[src/rtl/pwm_pkg.sv]
`default_nettype none
// ============================================================================
//  Module      : pwm_pkg
//  Description : Shared types and constants for the multi-channel PWM block:
//                alignment mode and count direction encodings, default
//                sizing and reset values of the active/staging configuration.
//  Revision    : 1.0 - initial release
// ============================================================================
package pwm_pkg;

    typedef enum logic {
        PWM_EDGE   = 1'b0,
        PWM_CENTER = 1'b1
    } pwm_mode_e;

    typedef enum logic {
        PWM_DIR_UP   = 1'b0,
        PWM_DIR_DOWN = 1'b1
    } pwm_dir_e;

    localparam int PWM_CNT_W_DEF  = 8;
    localparam int PWM_NUM_CH_DEF = 4;

    // Reset configuration: period all-ones, duty 0, edge mode, polarity 0.
    localparam logic      PWM_RST_PERIOD_BIT = 1'b1;
    localparam logic      PWM_RST_DUTY_BIT   = 1'b0;
    localparam logic      PWM_RST_POL_BIT    = 1'b0;
    localparam pwm_mode_e PWM_RST_MODE       = PWM_EDGE;

endpackage
`default_nettype wire

[src/rtl/pwm_channel_cmp.sv]
`default_nettype none
// ============================================================================
//  Module      : pwm_channel_cmp
//  Description : One PWM channel: unsigned count/duty compare, polarity
//                inversion and output register.
//  Ports       : clk, rst      - clock, synchronous active-high reset
//                i_en          - run enable; 0 drives the inactive level
//                i_cnt         - shared frame counter value
//                i_duty        - effective duty for this cycle
//                i_polarity    - effective output inversion for this cycle
//                o_pwm_out     - registered PWM output
//  Revision    : 1.0 - initial release
// ============================================================================
module pwm_channel_cmp
    import pwm_pkg::*;
#(
    parameter int CNT_W = PWM_CNT_W_DEF
) (
    input  logic             clk,
    input  logic             rst,
    input  logic             i_en,
    input  logic [CNT_W-1:0] i_cnt,
    input  logic [CNT_W-1:0] i_duty,
    input  logic             i_polarity,
    output logic             o_pwm_out
);

    logic pwm_out_d;
    logic pwm_out_q;

    always_comb begin
        pwm_out_d = i_polarity;
        if (i_en) begin
            pwm_out_d = (i_cnt < i_duty) ^ i_polarity;
        end
    end

    always_ff @(posedge clk) begin
        if (rst) begin
            pwm_out_q <= 1'b0;
        end else begin
            pwm_out_q <= pwm_out_d;
        end
    end

    assign o_pwm_out = pwm_out_q;

endmodule
`default_nettype wire

[src/rtl/pwm_multichannel.sv]
`default_nettype none
// ============================================================================
//  Module      : pwm_multichannel
//  Description : Multi-channel PWM generator with one shared frame counter,
//                edge/centre alignment, per-channel polarity and a
//                double-buffered configuration committed at frame boundaries.
//  Ports       : clk, rst      - clock, synchronous active-high reset
//                en            - run enable (0 holds counter, outputs inactive)
//                load          - strobe capturing config into staging
//                period        - frame top value
//                center_mode   - 0 edge-aligned, 1 centre-aligned
//                duty          - packed per-channel duty (CNT_W per channel)
//                polarity      - per-channel output inversion
//                pwm_out       - registered PWM outputs
//                period_start  - pulse with the first output of each frame
//                load_ack      - pulse when staged config becomes active
//  Revision    : 1.0 - initial release
// ============================================================================
module pwm_multichannel
    import pwm_pkg::*;
#(
    parameter int CNT_W  = PWM_CNT_W_DEF,
    parameter int NUM_CH = PWM_NUM_CH_DEF
) (
    input  logic                    clk,
    input  logic                    rst,
    input  logic                    en,
    input  logic                    load,
    input  logic [CNT_W-1:0]        period,
    input  logic                    center_mode,
    input  logic [NUM_CH*CNT_W-1:0] duty,
    input  logic [NUM_CH-1:0]       polarity,
    output logic [NUM_CH-1:0]       pwm_out,
    output logic                    period_start,
    output logic                    load_ack
);

    localparam logic [CNT_W-1:0] C_ONE = CNT_W'(1);

    // Counter and direction
    logic [CNT_W-1:0] cnt_d, cnt_q;
    pwm_dir_e         dir_d, dir_q;

    // Staging and active configuration
    logic                    pending_d, pending_q;
    logic [CNT_W-1:0]        stg_period_d, stg_period_q;
    pwm_mode_e               stg_mode_d, stg_mode_q;
    logic [NUM_CH*CNT_W-1:0] stg_duty_d, stg_duty_q;
    logic [NUM_CH-1:0]       stg_pol_d, stg_pol_q;
    logic [CNT_W-1:0]        act_period_d, act_period_q;
    pwm_mode_e               act_mode_d, act_mode_q;
    logic [NUM_CH*CNT_W-1:0] act_duty_d, act_duty_q;
    logic [NUM_CH-1:0]       act_pol_d, act_pol_q;

    logic period_start_d, period_start_q;
    logic load_ack_d, load_ack_q;

    // Configuration governing the current cycle. On a committing cycle the
    // staged values take over immediately so the whole new frame, including
    // its count-0 cycle, uses them.
    logic                    w_boundary;
    logic                    w_commit;
    logic [CNT_W-1:0]        w_cfg_period;
    pwm_mode_e               w_cfg_mode;
    logic [NUM_CH*CNT_W-1:0] w_cfg_duty;
    logic [NUM_CH-1:0]       w_cfg_pol;
    logic [NUM_CH-1:0]       w_pwm;

    always_comb begin
        w_boundary = en && (cnt_q == '0);
        // While disabled the counter sits at 0, so a pending load commits
        // on the next clock regardless of en.
        w_commit   = pending_q && (!en || (cnt_q == '0));

        w_cfg_period = w_commit ? stg_period_q : act_period_q;
        w_cfg_mode   = w_commit ? stg_mode_q   : act_mode_q;
        w_cfg_duty   = w_commit ? stg_duty_q   : act_duty_q;
        w_cfg_pol    = w_commit ? stg_pol_q    : act_pol_q;
    end

    // Counter sequencing
    always_comb begin
        cnt_d = '0;
        dir_d = PWM_DIR_UP;
        if (en) begin
            if (w_cfg_mode == PWM_EDGE) begin
                cnt_d = (cnt_q >= w_cfg_period) ? '0 : cnt_q + C_ONE;
            end else if (w_cfg_period == '0) begin
                cnt_d = '0;
            end else if (dir_q == PWM_DIR_UP) begin
                if (cnt_q < w_cfg_period) begin
                    cnt_d = cnt_q + C_ONE;
                end else begin
                    // Turn at the top; with P=1 the descent is empty.
                    cnt_d = w_cfg_period - C_ONE;
                    dir_d = (w_cfg_period == C_ONE) ? PWM_DIR_UP : PWM_DIR_DOWN;
                end
            end else begin
                cnt_d = cnt_q - C_ONE;
                dir_d = (cnt_q == C_ONE) ? PWM_DIR_UP : PWM_DIR_DOWN;
            end
        end
    end

    // Shadow registers and handshake
    always_comb begin
        stg_period_d = stg_period_q;
        stg_mode_d   = stg_mode_q;
        stg_duty_d   = stg_duty_q;
        stg_pol_d    = stg_pol_q;
        pending_d    = pending_q && !w_commit;
        if (load) begin
            // A load coinciding with a commit stays pending for the next one.
            stg_period_d = period;
            stg_mode_d   = pwm_mode_e'(center_mode);
            stg_duty_d   = duty;
            stg_pol_d    = polarity;
            pending_d    = 1'b1;
        end

        act_period_d   = w_cfg_period;
        act_mode_d     = w_cfg_mode;
        act_duty_d     = w_cfg_duty;
        act_pol_d      = w_cfg_pol;

        period_start_d = w_boundary;
        load_ack_d     = w_commit;
    end

    always_ff @(posedge clk) begin
        if (rst) begin
            cnt_q          <= '0;
            dir_q          <= PWM_DIR_UP;
            pending_q      <= 1'b0;
            stg_period_q   <= {CNT_W{PWM_RST_PERIOD_BIT}};
            stg_mode_q     <= PWM_RST_MODE;
            stg_duty_q     <= {(NUM_CH*CNT_W){PWM_RST_DUTY_BIT}};
            stg_pol_q      <= {NUM_CH{PWM_RST_POL_BIT}};
            act_period_q   <= {CNT_W{PWM_RST_PERIOD_BIT}};
            act_mode_q     <= PWM_RST_MODE;
            act_duty_q     <= {(NUM_CH*CNT_W){PWM_RST_DUTY_BIT}};
            act_pol_q      <= {NUM_CH{PWM_RST_POL_BIT}};
            period_start_q <= 1'b0;
            load_ack_q     <= 1'b0;
        end else begin
            cnt_q          <= cnt_d;
            dir_q          <= dir_d;
            pending_q      <= pending_d;
            stg_period_q   <= stg_period_d;
            stg_mode_q     <= stg_mode_d;
            stg_duty_q     <= stg_duty_d;
            stg_pol_q      <= stg_pol_d;
            act_period_q   <= act_period_d;
            act_mode_q     <= act_mode_d;
            act_duty_q     <= act_duty_d;
            act_pol_q      <= act_pol_d;
            period_start_q <= period_start_d;
            load_ack_q     <= load_ack_d;
        end
    end

    generate
        for (genvar i = 0; i < NUM_CH; i++) begin : g_ch
            pwm_channel_cmp #(
                .CNT_W (CNT_W)
            ) u_cmp (
                .clk        (clk),
                .rst        (rst),
                .i_en       (en),
                .i_cnt      (cnt_q),
                .i_duty     (w_cfg_duty[i*CNT_W +: CNT_W]),
                .i_polarity (w_cfg_pol[i]),
                .o_pwm_out  (w_pwm[i])
            );
        end
    endgenerate

    assign pwm_out      = w_pwm;
    assign period_start = period_start_q;
    assign load_ack     = load_ack_q;

endmodule
`default_nettype wire

[config.mk]
export PLATFORM = ihp-sg13g2
export DESIGN_NAME = pwm_multichannel
export DESIGN_NICKNAME = d
export VERILOG_FILES = /design/src/rtl/pwm_pkg.sv /design/src/rtl/pwm_channel_cmp.sv /design/src/rtl/pwm_multichannel.sv
export SDC_FILE = /design/constraint.sdc
export NUM_CORES = 1
export LEC_CHECK = 0
export ABC_AREA = 0
export BUFFER_PORTS_ARGS = -buffer_cell sg13g2_buf_2
export CAP_MARGIN = 20
export CORE_UTILIZATION = 55
export CTS_CLUSTER_DIAMETER = 80
export CTS_CLUSTER_SIZE = 6
export DETAILED_ROUTE_END_ITERATION = 8
export GPL_TIMING_DRIVEN = 0
export PLACE_DENSITY = 0.79
export SYNTH_ARGS = -nofsm -noshare
export SYNTH_HDL_FRONTEND = slang
export SYNTH_SLANG_ARGS = --single-unit
[constraint.sdc]
create_clock -name clk -period 1.8 [get_ports clk]
set_input_delay 0.36 -clock clk [delete_from_list [all_inputs] [get_ports clk]]
set_output_delay 0.36 -clock clk [all_outputs]
set_load 0.03 [all_outputs]
== Word level (Yosys, flattened, before mapping) ==
Cells that the tools add are included.

* Logic and storage cells: 62
* Bits in registers: 106
* Output and inout bits: 6

* Reduce and logical (&&, ||, !) cells: 10
* Eq/ne operators: 2
* $add $sub $neg: 3
* Bitwise gates (word level): 6
* $lt $le $gt $ge: 6
* Muxes and demuxes: 18

{| class="wikitable"
|+ Operators with widths
! operator !! count
|-
| $mux 8 || 6
|-
| $lt 8x8->1 || 5
|-
| $mux 32 || 1
|-
| $eq 8x1->1 const B || 2
|-
| $logic_not 8->1 || 2
|-
| $sub 8x1->8 const B || 2
|-
| $mux 1 || 10
|-
| $add 8x1->8 const B || 1
|-
| $ge 8x8->1 || 1
|-
| $mux 4 || 1
|-
| $reduce_or 4->1 || 1
|-
| $xor 1x1->1 || 4
|-
| $logic_and 1x1->1 || 3
|-
| $logic_not 1->1 || 2
|-
| $not 1->1 || 2
|-
| $reduce_or 2->1 || 1
|-
| $logic_or 1x1->1 || 1
|}

== Logic depth before layout (Yosys ltp) ==
Gate-level depths: netlist of the first run.

* Word-level depth: 9
* Mapped depth: 16
* Gate-level depth less buffers: 10

== Modules after synthesis ==
A second synthesis of the first run with hierarchy kept.

* Cells, all modules: 694
* Area, all modules: 11,082.1 um2

{| class="wikitable"
|+ Modules (own cells, without submodules)
! module !! cells an instance !! area an instance (um2) !! times used
|-
| pwm_multichannel || 574 || 9,804.8 || 1
|-
| pwm_channel_cmp || 30 || 319.3 || 4
|}

== Worst setup path before layout of the first run ==
No wires, ideal clock.

* Kind: register to register
* Start point: register cnt_q[7]
* End point: register cnt_q[2]
* Clock period less this slack: 1.978 ns
* Stages on the path, launching flop included: 17
* Arrival: 1.851 ns
* Buffers on the path: 6
* Path slack: -0.178 ns
* Path through: dfrbpq_1 > buf_4 > or4_1 > buf_2 > o21ai_1 > buf_2 > nand2_1 > buf_2 > mux2_1 > buf_2 > a221oi_1 > nand2_1 > a21o_1 > and2_1 > buf_2 > or3_1 > a21oi_1

* Cells in the longest elaborated chain, start to end: 9
* Elaborated cells between the ends (all ways): 14
* Those cells by class: add/sub: 1; order compare: 2; mux: 7; reduce/logical: 4

{| class="wikitable"
|+ Ends and longest elaborated chain
! element !! line !! source
|-
| start, declared || pwm_multichannel.sv:41 || <nowiki>logic [CNT_W-1:0] cnt_d, cnt_q;</nowiki>
|-
| start signal, assigned || pwm_multichannel.sv:146 || <nowiki>cnt_q <= cnt_d;</nowiki>
|-
| $logic_not 8->1 || pwm_multichannel.sv:73 || <nowiki>w_commit = pending_q && (!en || (cnt_q == '0));</nowiki>
|-
| $logic_or 1x1->1 || pwm_multichannel.sv:73 ||
|-
| $logic_and 1x1->1 || pwm_multichannel.sv:73 ||
|-
| $mux 8 || pwm_multichannel.sv:75 || <nowiki>w_cfg_period = w_commit ? stg_period_q : act_period_q;</nowiki>
|-
| $sub 8x1->8 or $lt 8x8->1 (tied branches) || pwm_multichannel.sv:95, pwm_multichannel.sv:91 ||
|-
| $mux 8 || pwm_multichannel.sv:91 || <nowiki>if (cnt_q < w_cfg_period) begin</nowiki>
|-
| $mux 8 || pwm_multichannel.sv:90 || <nowiki>end else if (dir_q == PWM_DIR_UP) begin</nowiki>
|-
| $mux 8 || pwm_multichannel.sv:88 || <nowiki>end else if (w_cfg_period == '0) begin</nowiki>
|-
| $mux 8 (*) || pwm_multichannel.sv:86 || <nowiki>if (w_cfg_mode == PWM_EDGE) begin</nowiki>
|}

Mark *: on every way between the ends. The rest lies on a longest branch, timed or not.
A chain may end at the register's enable or synchronous reset.

== Worst setup path after layout of the first run ==
* Start point: register cnt_q[6]
* End point: register cnt_q[4]

The elaborated chain is that of the path after synthesis.

==> results of run 1 <==
## per-stage QoR
step                      power [mW]  utilization  setup TNS (ns)  instances
after floorplan                3.682            -          -1.423        931
after global placement         3.848       0.6327          -11.67        984
after detailed placement       3.890       0.6522          -22.68       1041
after CTS                      6.016       0.7336          -4.553       1113
after global routing           6.252       0.7568          -6.285       1144
final                          6.085       0.7568          -4.795       1144
## layer usage
metal   wire length (um)  share of wire  track usage
Metal2             14730           0.46       0.3162
Metal3             13480           0.42       0.1919
Metal4              3738           0.12      0.01406
Metal5               126         0.0039            0
## critical path: stages, from the launching register on
cell and delay [ns]:
sg13g2_dfrbpq_2 0.19, sg13g2_or4_1 0.27, sg13g2_o21ai_1 0.12, sg13g2_buf_2 0.13, sg13g2_buf_1 0.08, sg13g2_buf_2 0.10
sg13g2_mux2_1 0.17, sg13g2_a221oi_1 0.23, sg13g2_and2_1 0.15, sg13g2_a221oi_1 0.10, sg13g2_a21o_1 0.16, sg13g2_buf_2 0.09
sg13g2_nand2_2 0.06, sg13g2_buf_1 0.09, sg13g2_nand4_1 0.11, sg13g2_nand3_1 0.07
## worst paths after layout
kind	endpoint	slack [ns]	depth (start not counted)
worst min-delay path	stg_duty_q[15]	0.23	3
worst max register to register	cnt_q[4]	-0.44	15
worst max-delay path	cnt_q[4]	-0.44	15
worst min register to register	stg_pol_q[2]	0.31	2
## area by class of cell
class,count,share of cell area
Timing Repair Buffer,197,0.1290
Inverter,13,0.004417
Clock buffer,17,0.04678
Buffer,61,0.04632
Multi-Input combinational cell,638,0.3987
Sequential cell,106,0.3247
Clock inverter,6,0.002039
Tie cell,106,0.04802
## cell usage in the layout (no fill, tap or decap), types with 4 or more instances in the layout
| cell type | Yosys | final |
|---|---|---|
| sg13g2_a21oi_1 | 93 | 81 |
| sg13g2_nor2_2 | 1 | 5 |
| sg13g2_nand4_1 | 17 | 17 |
| sg13g2_and3_1 | 11 | 9 |
| sg13g2_nor2_1 | 51 | 47 |
| sg13g2_or2_1 | 22 | 22 |
| sg13g2_buf_1 | 53 | 147 |
| sg13g2_nand2_2 | 1 | 6 |
| sg13g2_a221oi_1 | 13 | 13 |
| sg13g2_xnor2_1 | 12 | 12 |
| sg13g2_inv_1 | 13 | 19 |
| sg13g2_tiehi | 1 | 106 |
| sg13g2_nor4_2 | 1 | 6 |
| sg13g2_a22oi_1 | 17 | 17 |
| sg13g2_buf_16 | 0 | 28 |
| sg13g2_buf_4 | 4 | 7 |
| sg13g2_mux2_1 | 33 | 33 |
| sg13g2_buf_2 | 10 | 74 |
| sg13g2_and2_1 | 28 | 28 |
| sg13g2_dfrbpq_2 | 0 | 5 |
| sg13g2_a21oi_2 | 1 | 13 |
| sg13g2_nor4_1 | 9 | 4 |
| sg13g2_dfrbpq_1 | 106 | 101 |
| sg13g2_buf_8 | 1 | 19 |
| sg13g2_o21ai_1 | 39 | 39 |
| sg13g2_nor3_1 | 14 | 14 |
| sg13g2_nand3_1 | 50 | 50 |
| sg13g2_nand2_1 | 100 | 95 |
| sg13g2_nand2b_1 | 65 | 65 |
| sg13g2_a21o_1 | 12 | 12 |
| sg13g2_nor2b_1 | 25 | 23 |
| sg13g2_nand3b_1 | 15 | 15 |
## sequential cells by signal (all words and copies together) (netlist names)
name                  flops
act_mode_q                1
act_pol_q                 4
period_start              1
act_period_q              8
stg_mode_q                1
dir_q                     1
stg_pol_q                 4
stg_period_q              8
pending_q                 1
stg_duty_q               32
g_ch.u_cmp.o_pwm_out      4
cnt_q                     8
act_duty_q               32
load_ack                  1
## power groups by stage
stage,sequential (mW),clock [mW],combinational [mW]
2_1_floorplan,3.32,0,0.357
3_3_place_gp,3.34,0,0.509
3_5_place_dp,3.34,0,0.548
4_1_cts,3.32,2.06,0.640
5_1_grt,3.32,2.15,0.775
6_report,3.32,2.05,0.722
## repair_timing
action                                  CTS  global route
endpoints found under the setup margin   51            25
gates resized for setup                  91            42
pin swaps                                38            44
hold endpoints to repair                  0             0
setup buffers                            53            43
## cells by family (layout without fill, tap and decap cells)
| group | after synthesis | in the layout |
|---|---|---|
| and+or+nand+nor | 416 | 416 |
| muxes | 33 | 33 |
| buffers and inverters | 81 | 294 |
| xor gates and xnor gates | 14 | 14 |
| AOI/OAI and AO/OA | 175 | 175 |
| other | 1 | 106 |
| DFF | 106 | 106 |
==> results.yml, run 1 <==
die:
  initial_core_util: 0.5695
  fp.coreArea_mm2: 0.02117
  die_w_um: 183.0
  tapcell.inserted: 0
  floorplan.rows: 38
  pin_count: 55
  dieHeight_um: 183.0
  design.die.area_mm2: 0.03351
worst_hold_path:
  min_path_type: "input pin to flip-flop"
  timing.hold.worst.start: "duty[15]"
power_and_ir_drop:
  intPower_mw: 4.950
  combinational_fraction_of_design_power: 0.119
  power.share.sequential: 0.545
  vdd_drop_max_mv: 14.30
  swShare: 0.1865
  pwr_density_cell_mw_per_mm2: 379.8
  p_switching_mw: 1.135
  power.static_leakage_nw: 439.8
  clock_power_share: 0.336
synthesis:
  yosysTopAreaCell: "sg13g2_dfrbpq_1"
  synth.ff_latch_count: 106
  synth-warning-count: 1
  synth_top_cells_by_area: "sg13g2_dfrbpq_1 (43%), sg13g2_a21oi_1 (7.0%), sg13g2_nand2_1 (6.0%)"
  synth_area_per_cell_um2: 14.59
  synth_cells: 826
  synthesized_area_fraction_occupied_by_ao_oa_aoi_and_oai_cells: 0.1441
  netlist-cell-type-count: 34
  synth_simple_gate_area_frac: 0.3059
  synth_top_flop_cell: "sg13g2_dfrbpq_1"
  post_synth_instance_area_mm2: 0.01205
  synth_most_common_cell: "sg13g2_dfrbpq_1"
  main_combinational_cell_family_by_area_after_synthesis: "simple AND/OR/NAND/NOR gates"
  yosys-mux-area-fraction: 0.04967
  yosysTopAreaCellShare: 0.4308
  synth_seq_area_share: 0.4308
  synth_xor_xnor_area_share: 0.01686
  ys_top_cells_by_count: "sg13g2_dfrbpq_1 (106), sg13g2_nand2_1 (100), sg13g2_a21oi_1 (93), sg13g2_nand2b_1 (65), sg13g2_buf_1 (53)"
cts:
  clock_transition_at_the_register_clock_pins_on_the_worst_setup_and_hold_paths_after_cts_ns: 0.03
  cts.sink_count: 106
  postCtsHoldBufs: 0
  insertion_delay_to_the_later_sink_of_the_worst_skew_pair_ns: 0.31
  clock_tree.root_cell: "sg13g2_buf_8"
  cts_tree: "built"
  number_of_h_tree_branching_levels: 4
  numCtsBuffers: 17
  clockBufferDepth: 2
setup_path:
  cp.required_ns: 1.98
  critical_path.max_fanout: 5
  critical_path.endpoint_type: "flip-flop"
  cp-startpoint: "cnt_q[6]"
  crit_arrival_ns: 2.42
  worst_setup_start_kind: "flip-flop"
  r2r-start: "cnt_q[6]"
  timing_worst_setup_path_type: "flip-flop to flip-flop"
timing:
  max_slew.worst_pin.slew_ns: 0.3347
  worst_hold_slack_ns: 0.2271
  hold_viol_final: 0
  number_of_max_fanout_violations_in_the_final_report: 1
  report.final.setup_viol: 13
  layout_worst_path_cycle_share: 1.244
  upper_clock_frequency_limit_mhz: 446.4
  relSlewSlack: 0.8665
  fin_crit_ns: 2.240
  setup_ws_ns: -0.4400
  final-max-slew-violation-count: 0
  rsz_0062_raised_after_global_routing: "yes"
  timing.clock.skew_ns: 0.01674
finish:
  layout.nets: 1189
  fin_area_mm2: 0.01602
  drive_gt1_frac: 0.1460
  n_fill_cell: 913
  diodes: 0
  area_of_the_multi_input_gates_mm2: 0.006387
  layout.area.seq_mm2: 0.005202
  layout-area-overhead-vs-synth_pct: 32.89
placed_design:
  place.port_buffers: 53
  place.gp.congestion: 0.4948
  placed_area_mm2: 0.01381
  dpl_worst_slack_ns: -1.042
  place.detailed.hpwl_um: 23240
global_route:
  overflow_left_after_global_routing: 0
  via_count_of_the_first_global_routing_pass: 6840
  grt_first_pass_wirelength_um: 47730
  grt_antenna_before_repair: 0
  grt_start_max_net_pins: 17
  grt_usage: 0.1267
routing:
  firstDrtPassIters: 5
  wl_per_cell_um: 28.04
  route.detailed.drc: 0
  via_count: 7256
  route.detailed.vias_per_inst: 6.343
  detailedRoute.firstIterationViolations: 801
  antenna_left: 0
  wl_um: 32080
outcome:
  run_status: "finished with violations"
  violations: "fanout limit, setup timing"
job:
  drv_cap: 0
(Power assumes the default switching activity.)
==> inputs of run 2 (changes only) <==
==> constraint.sdc (replaced) <==
create_clock -name clk -period 1.9 [get_ports clk]
set_input_delay 0.38 -clock clk [delete_from_list [all_inputs] [get_ports clk]]
set_output_delay 0.38 -clock clk [all_outputs]
set_load 0.03 [all_outputs]
==> run 2 against run 1 <==
Net effect:
- the flow still finishes with violations (fanout limit, setup timing)
- worst setup slack better by 0.088 ns
- critical path depth increased by 2
- wire length rose by 1.5%
- first-iteration DRC count is 14% lower
- final cell count fell by 1.0%
- combinational power down 11%
- via count grew 0.18%
- sequential cell count unchanged
- critical path type unchanged
==> results.yml, run 2 (synthesized netlist as in run 1, its figures left out) <==
timing:
  rsz_0062_raised_after_global_routing: "yes"
  report.final.setup_viol: 13
  max_slew.worst_pin.slew_ns: 0.2713
  upper_clock_frequency_limit_mhz: 444.0
  layout_worst_path_cycle_share: 1.185
  fin_crit_ns: 2.252
  setup_ws_ns: -0.3523
  number_of_max_fanout_violations_in_the_final_report: 1
  final-max-slew-violation-count: 0
  timing.clock.skew_ns: 0.009681
  hold_viol_final: 0
  relSlewSlack: 0.8918
cts:
  insertion_delay_to_the_later_sink_of_the_worst_skew_pair_ns: 0.30
  cts_tree: "built"
  numCtsBuffers: 17
  cts.sink_count: 106
  clock_transition_at_the_register_clock_pins_on_the_worst_setup_and_hold_paths_after_cts_ns: 0.03
  postCtsHoldBufs: 0
  clock_tree.root_cell: "sg13g2_buf_8"
  clockBufferDepth: 2
  number_of_h_tree_branching_levels: 4
setup_path:
  critical-path-slowest-cell: "sg13g2_dfrbpq_1"
  crit_path_cell_trace: "buf_1 -> nor4_2 -> buf_2 -> buf_8 -> a21oi_2 -> buf_8 -> buf_16 -> buf_2 -> o21ai_1 -> a21oi_1 -> a221oi_1 -> nand2_1 -> a21o_1 -> and2_1 -> buf_8 -> or3_1 -> a21oi_2"
  cp_slowest_stage_delay_ns: 0.17
  critical_path.endpoint_type: "flip-flop"
  critical_path.max_fanout: 8
  r2r-start: "cnt_q[2]"
  timing.critical_path.mode_cell: "sg13g2_buf_8"
  timing_worst_setup_path_type: "flip-flop to flip-flop"
  cp.required_ns: 2.06
  reg2reg_depth: 17
  r2r-end: "cnt_q[2]"
  worst_setup_start_kind: "flip-flop"
  crit_arrival_ns: 2.41
  timing.reg2reg.setup_slack_ns: -0.35
die:
  design.die.area_mm2: 0.03351
  floorplan.rows: 38
  pin_count: 55
  fp.coreArea_mm2: 0.02117
  die_w_um: 183.0
  dieHeight_um: 183.0
  initial_core_util: 0.5695
  tapcell.inserted: 0
power_and_ir_drop:
  power.static_leakage_nw: 445.1
  intPower_mw: 4.655
  power.share.sequential: 0.549
  vdd_drop_max_mv: 4.705
  clock_power_share: 0.338
  p_total_mw: 5.725
  pwr_density_cell_mw_per_mm2: 362.2
  p_switching_mw: 1.070
  combinational_fraction_of_design_power: 0.113
  swShare: 0.1869
finish:
  diodes: 0
  most_frequent_standard_cell_in_the_layout_excluding_fill_and_tap_cells: "sg13g2_buf_1"
  largest_registers: "act_duty_q: 32 flops, stg_duty_q: 32 flops"
  layout_common_cells: "sg13g2_buf_1 (141), sg13g2_tiehi (106), sg13g2_dfrbpq_1 (103)"
  drive_gt1_frac: 0.1422
  layout.area.seq_mm2: 0.005198
  area_of_the_multi_input_gates_mm2: 0.006385
  fin_area_mm2: 0.01581
  layout-area-overhead-vs-synth_pct: 31.14
  n_fill_cell: 934
  layout.nets: 1177
routing:
  via_count: 7269
  route.detailed.drc: 0
  wl_per_cell_um: 28.75
  route.detailed.vias_per_inst: 6.421
  antenna_left: 0
  detailedRoute.firstIterationViolations: 690
  wirelength_metal2_um: 14520
  firstDrtPassIters: 4
  metal4RoutedLength_um: 3526
  wl_um: 32550
  metal3WireLength_um: 14300
placed_design:
  place.gp.congestion: 0.5015
  place.detailed.hpwl_um: 23990
  placed_area_mm2: 0.01378
  place.port_buffers: 53
global_route:
  grtUsagemetal3: 0.2090
  grt_first_pass_wirelength_um: 48950
  grt_antenna_before_repair: 0
  busiest_layer: "Metal2"
  global_route_track_usage_on_metal4: 0.01152
  grt_usage: 0.1303
  via_count_of_the_first_global_routing_pass: 6934
  grt_util_metal2: 0.3131
  overflow_left_after_global_routing: 0
  grt_start_max_net_pins: 17
worst_hold_path:
  min_path_type: "input pin to flip-flop"
  timing.hold.worst_endpoint: "stg_duty_q[26]"
  holdPathStages: 3
  timing.hold.worst.start: "duty[26]"
outcome:
  violations: "fanout limit, setup timing"
  run_status: "finished with violations"
job:
  drv_cap: 0
## run 2: worst max path at each step
stage / from / to / slack (ns) / depth (start not counted)
after floorplan: cnt_q[4] / cnt_q[2] / -0.07 / 16
after global placement: en / g_ch[2].u_cmp.o_pwm_out / -0.62 / 13
after detailed placement: cnt_q[6] / cnt_q[1] / -1.04 / 17
after CTS: cnt_q[7] / g_ch[1].u_cmp.o_pwm_out / -0.33 / 18
after global routing: cnt_q[2] / g_ch[1].u_cmp.o_pwm_out / -0.43 / 16
final: cnt_q[2] / cnt_q[2] / -0.35 / 17
## run 2: power by group through the flow
stage | registers, mW | logic [mW] | clock network, mW
final | 3.14 | 0.645 | 1.94
after detailed placement | 3.17 | 0.515 | 0
after floorplan | 3.15 | 0.334 | 0
after global placement | 3.16 | 0.474 | 0
after global routing | 3.15 | 0.693 | 2.03
after CTS | 3.14 | 0.601 | 1.95
## run 2: routing by layer
metal   vias to the layer above  share of wire
Metal3                      523           0.44
Metal4                       33           0.11
Metal5                        -         0.0062
Metal2                     3279           0.45
Metal1                     3434              -
## run 2: repair_timing
action	4_1_cts	5_1_grt
endpoints found under the setup margin	49	25
setup buffers	55	24
pin swaps	35	42
gates resized for setup	95	22
## run 2: critical path: cells and delay by family, from the launching register on
family / cells / cell delay [ns]
simple gates: 4 / 0.49
buf+inv: 7 / 0.74
flops: 1 / 0.17
compound gates: 6 / 0.71
## run 2: cell type report
type | count | area share
Timing Repair Buffer | 183 | 0.1205
Buffer | 63 | 0.04419
Tie cell | 106 | 0.04866
Inverter | 13 | 0.004476
Multi-Input combinational cell | 638 | 0.4039
Clock inverter | 6 | 0.002066
Clock buffer | 17 | 0.04740
Sequential cell | 106 | 0.3288
## run 2: metrics by stage
step,setup TNS [ns],utilization,cells,setup slack (ns),hold WS [ns]
2_1_floorplan,-0.4925,-,931,-0.07262,0.2831
3_3_place_gp,-10.75,0.6317,984,-0.6174,0.2970
3_5_place_dp,-24.15,0.6512,1041,-1.035,0.3021
4_1_cts,-3.269,0.7356,1116,-0.3282,0.2341
5_1_grt,-5.328,0.7469,1132,-0.4344,0.2243
6_report,-3.716,0.7469,1132,-0.3523,0.2518
==> inputs of run 3 (changes only) <==
--- a/config.mk
+++ b/config.mk
@@ -13,7 +13,8 @@
 export CTS_CLUSTER_SIZE = 6
 export DETAILED_ROUTE_END_ITERATION = 8
 export GPL_TIMING_DRIVEN = 0
-export PLACE_DENSITY = 0.79
+export PLACE_DENSITY = 0.76
+export SLEW_MARGIN = 20
 export SYNTH_ARGS = -nofsm -noshare
 export SYNTH_HDL_FRONTEND = slang
 export SYNTH_SLANG_ARGS = --single-unit
==> constraint.sdc (replaced) <==
create_clock -name clk -period 2.55 [get_ports clk]
set_input_delay 0.51 -clock clk [delete_from_list [all_inputs] [get_ports clk]]
set_output_delay 0.51 -clock clk [all_outputs]
set_load 0.03 [all_outputs]
==> run 3 against run 2 <==
Net effect:
- the run ends with fanout limit unresolved
- sequential cell count unchanged
- clock skew is 0.0067 ns lower
- critical path depth rose by 1
- combinational power is 37% lower
- utilization is 5.4 points lower
- non-clock buffer count down 60
- register-to-register slack better by 0.48 ns
- sequential share of layout area increased by 2.5 points
- wire length shrank 9.7%
- global-route usage decreased by 1.2 points
- final cell count decreased by 5.3%
- highest routed layer unchanged
==> results.yml, run 3 (synthesized netlist as in run 1, its figures left out) <==
die:
  dieHeight_um: 183.0
  tapcell.inserted: 0
  design.die.area_mm2: 0.03351
  initial_core_util: 0.5695
  floorplan.rows: 38
  fp.coreArea_mm2: 0.02117
  die_w_um: 183.0
  pin_count: 55
timing:
  worst_hold_slack_ns: 0.3059
  number_of_max_fanout_violations_in_the_final_report: 1
  upper_clock_frequency_limit_mhz: 413.0
  timing.clock.skew_ns: 0.002960
  relSlewSlack: 0.8867
  final-max-slew-violation-count: 0
  max_slew.worst_pin.slew_ns: 0.2842
  fin_crit_ns: 2.421
  rsz_0062_raised_after_global_routing: "no"
  layout_worst_path_cycle_share: 0.9496
  hold_viol_final: 0
  report.final.setup_viol: 0
power_and_ir_drop:
  p_total_mw: 4.174
  power.static_leakage_nw: 473.0
  pwr_density_cell_mw_per_mm2: 284.5
  vdd_drop_max_mv: 10.81
outcome:
  run_status: "finished with violations"
  violations: "fanout limit"
cts:
  clockBufferDepth: 2
  clock_transition_at_the_register_clock_pins_on_the_worst_setup_and_hold_paths_after_cts_ns: 0.03
  postCtsHoldBufs: 0
  insertion_delay_to_the_later_sink_of_the_worst_skew_pair_ns: 0.30
  clock_tree.root_cell: "sg13g2_buf_8"
  number_of_h_tree_branching_levels: 4
  cts_tree: "built"
  numCtsBuffers: 17
  cts.sink_count: 106
finish:
  drive_gt1_frac: 0.1026
  fin_area_mm2: 0.01467
  n_fill_cell: 1106
  diodes: 0
  layout.area.seq_mm2: 0.005193
  layout.nets: 1117
  area_of_the_multi_input_gates_mm2: 0.006242
  layout_common_cells: "sg13g2_dfrbpq_1 (106), sg13g2_tiehi (106), sg13g2_buf_1 (101)"
  largest_registers: "act_duty_q: 32 flops, stg_duty_q: 32 flops"
  layout-area-overhead-vs-synth_pct: 21.69
routing:
  via_count: 6611
  firstDrtPassIters: 5
  metal4RoutedLength_um: 2187
  route.detailed.drc: 0
  wirelength_metal2_um: 14060
  antenna_left: 0
  detailedRoute.firstIterationViolations: 544
  route.detailed.vias_per_inst: 6.167
  wl_um: 29400
  wl_per_cell_um: 27.43
  metal3WireLength_um: 13060
global_route:
  grt_usage: 0.1186
  grt_first_pass_wirelength_um: 44710
  overflow_left_after_global_routing: 0
  via_count_of_the_first_global_routing_pass: 6577
  grt_start_max_net_pins: 17
  grt_antenna_before_repair: 0
placed_design:
  place.gp.congestion: 0.4981
  place.detailed.hpwl_um: 23390
  place.port_buffers: 53
  placed_area_mm2: 0.01371
setup_path:
  worst_setup_start_kind: "flip-flop"
  r2r-start: "cnt_q[7]"
  critical_path.max_fanout: 8
  critical-path-top-delay-family: "buffers and inverters"
  timing.critical_path.mode_cell: "sg13g2_buf_4"
  critical_path_buf_inv_count: 8
  critical_path.endpoint_type: "flip-flop"
  crit_arrival_ns: 2.60
  critical-path-slowest-cell: "sg13g2_or4_1"
  timing_worst_setup_path_type: "flip-flop to flip-flop"
  crit_path_cell_trace: "buf_4 -> buf_4 -> or4_1 -> buf_4 -> o21ai_1 -> buf_2 -> buf_2 -> buf_4 -> buf_8 -> buf_8 -> a221oi_1 -> a21o_1 -> o21ai_1 -> and3_2 -> nand4_1 -> nand4_1 -> a22oi_1 -> mux2_1"
  cp-startpoint: "cnt_q[7]"
  cp.required_ns: 2.73
  cp_slowest_stage_delay_ns: 0.23
job:
  drv_cap: 0
worst_hold_path:
  min_path_type: "flip-flop to flip-flop"
  timing.hold.worst.start: "stg_pol_q[1]"
-- run 3: worst min-delay path: stages, from the launching register on --
cell and delay (ns):
sg13g2_dfrbpq_1 0.18, sg13g2_nand2b_1 0.04, sg13g2_a21oi_1 0.05
-- run 3: final cells by class --
cell class,count,area share
flip-flops and latches,106,0.3540
clock buffers,17,0.05108
clock inverters,6,0.002226
tie cells,106,0.05244
multi-input cells,638,0.4255
inverters,13,0.004824
plain buffers,68,0.03958
repair buffers,118,0.07038
-- run 3: per-layer routing --
metal | part of all wire | global-route usage | up-vias
Metal1 | - | - | 3310
Metal2 | 0.48 | 0.2881 | 2971
Metal3 | 0.44 | 0.1891 | 320
Metal4 | 0.074 | 0.008839 | 10
Metal5 | 0.0030 | 0 | -
-- run 3: power by group --
part           switching [mW]  internal [mW]  total (mW)
sequential             0.0311           2.31        2.34
clock                   0.484          0.946        1.43
combinational           0.242          0.163       0.405
-- run 3: path summary, 6_finish.rpt --
check,slack (ns),depth (start not counted),end
setup / recovery,0.13,18,g_ch[1].u_cmp.o_pwm_out
hold / removal,0.31,2,stg_pol_q[1]
setup reg to reg,0.13,18,g_ch[1].u_cmp.o_pwm_out
hold reg to reg,0.31,2,stg_pol_q[1]
-- run 3: per-stage QoR --
stage	setup WS (ns)	setup TNS, ns	utilization	instances
after floorplan	0.4797	0	-	931
after global placement	-0.09993	-0.1831	0.6282	984
after detailed placement	-0.4163	-3.670	0.6478	1041
after CTS	0.005744	0	0.6881	1066
after global routing	0.0004954	0	0.6930	1072
final	0.1286	0	0.6930	1072
-- run 3: what timing repair did --
action | 4_1_cts | 5_1_grt
setup endpoints to repair | 17 | 13
gates resized for setup | 19 | 12
pin swaps | 4 | 4
setup buffers | 2 | 6
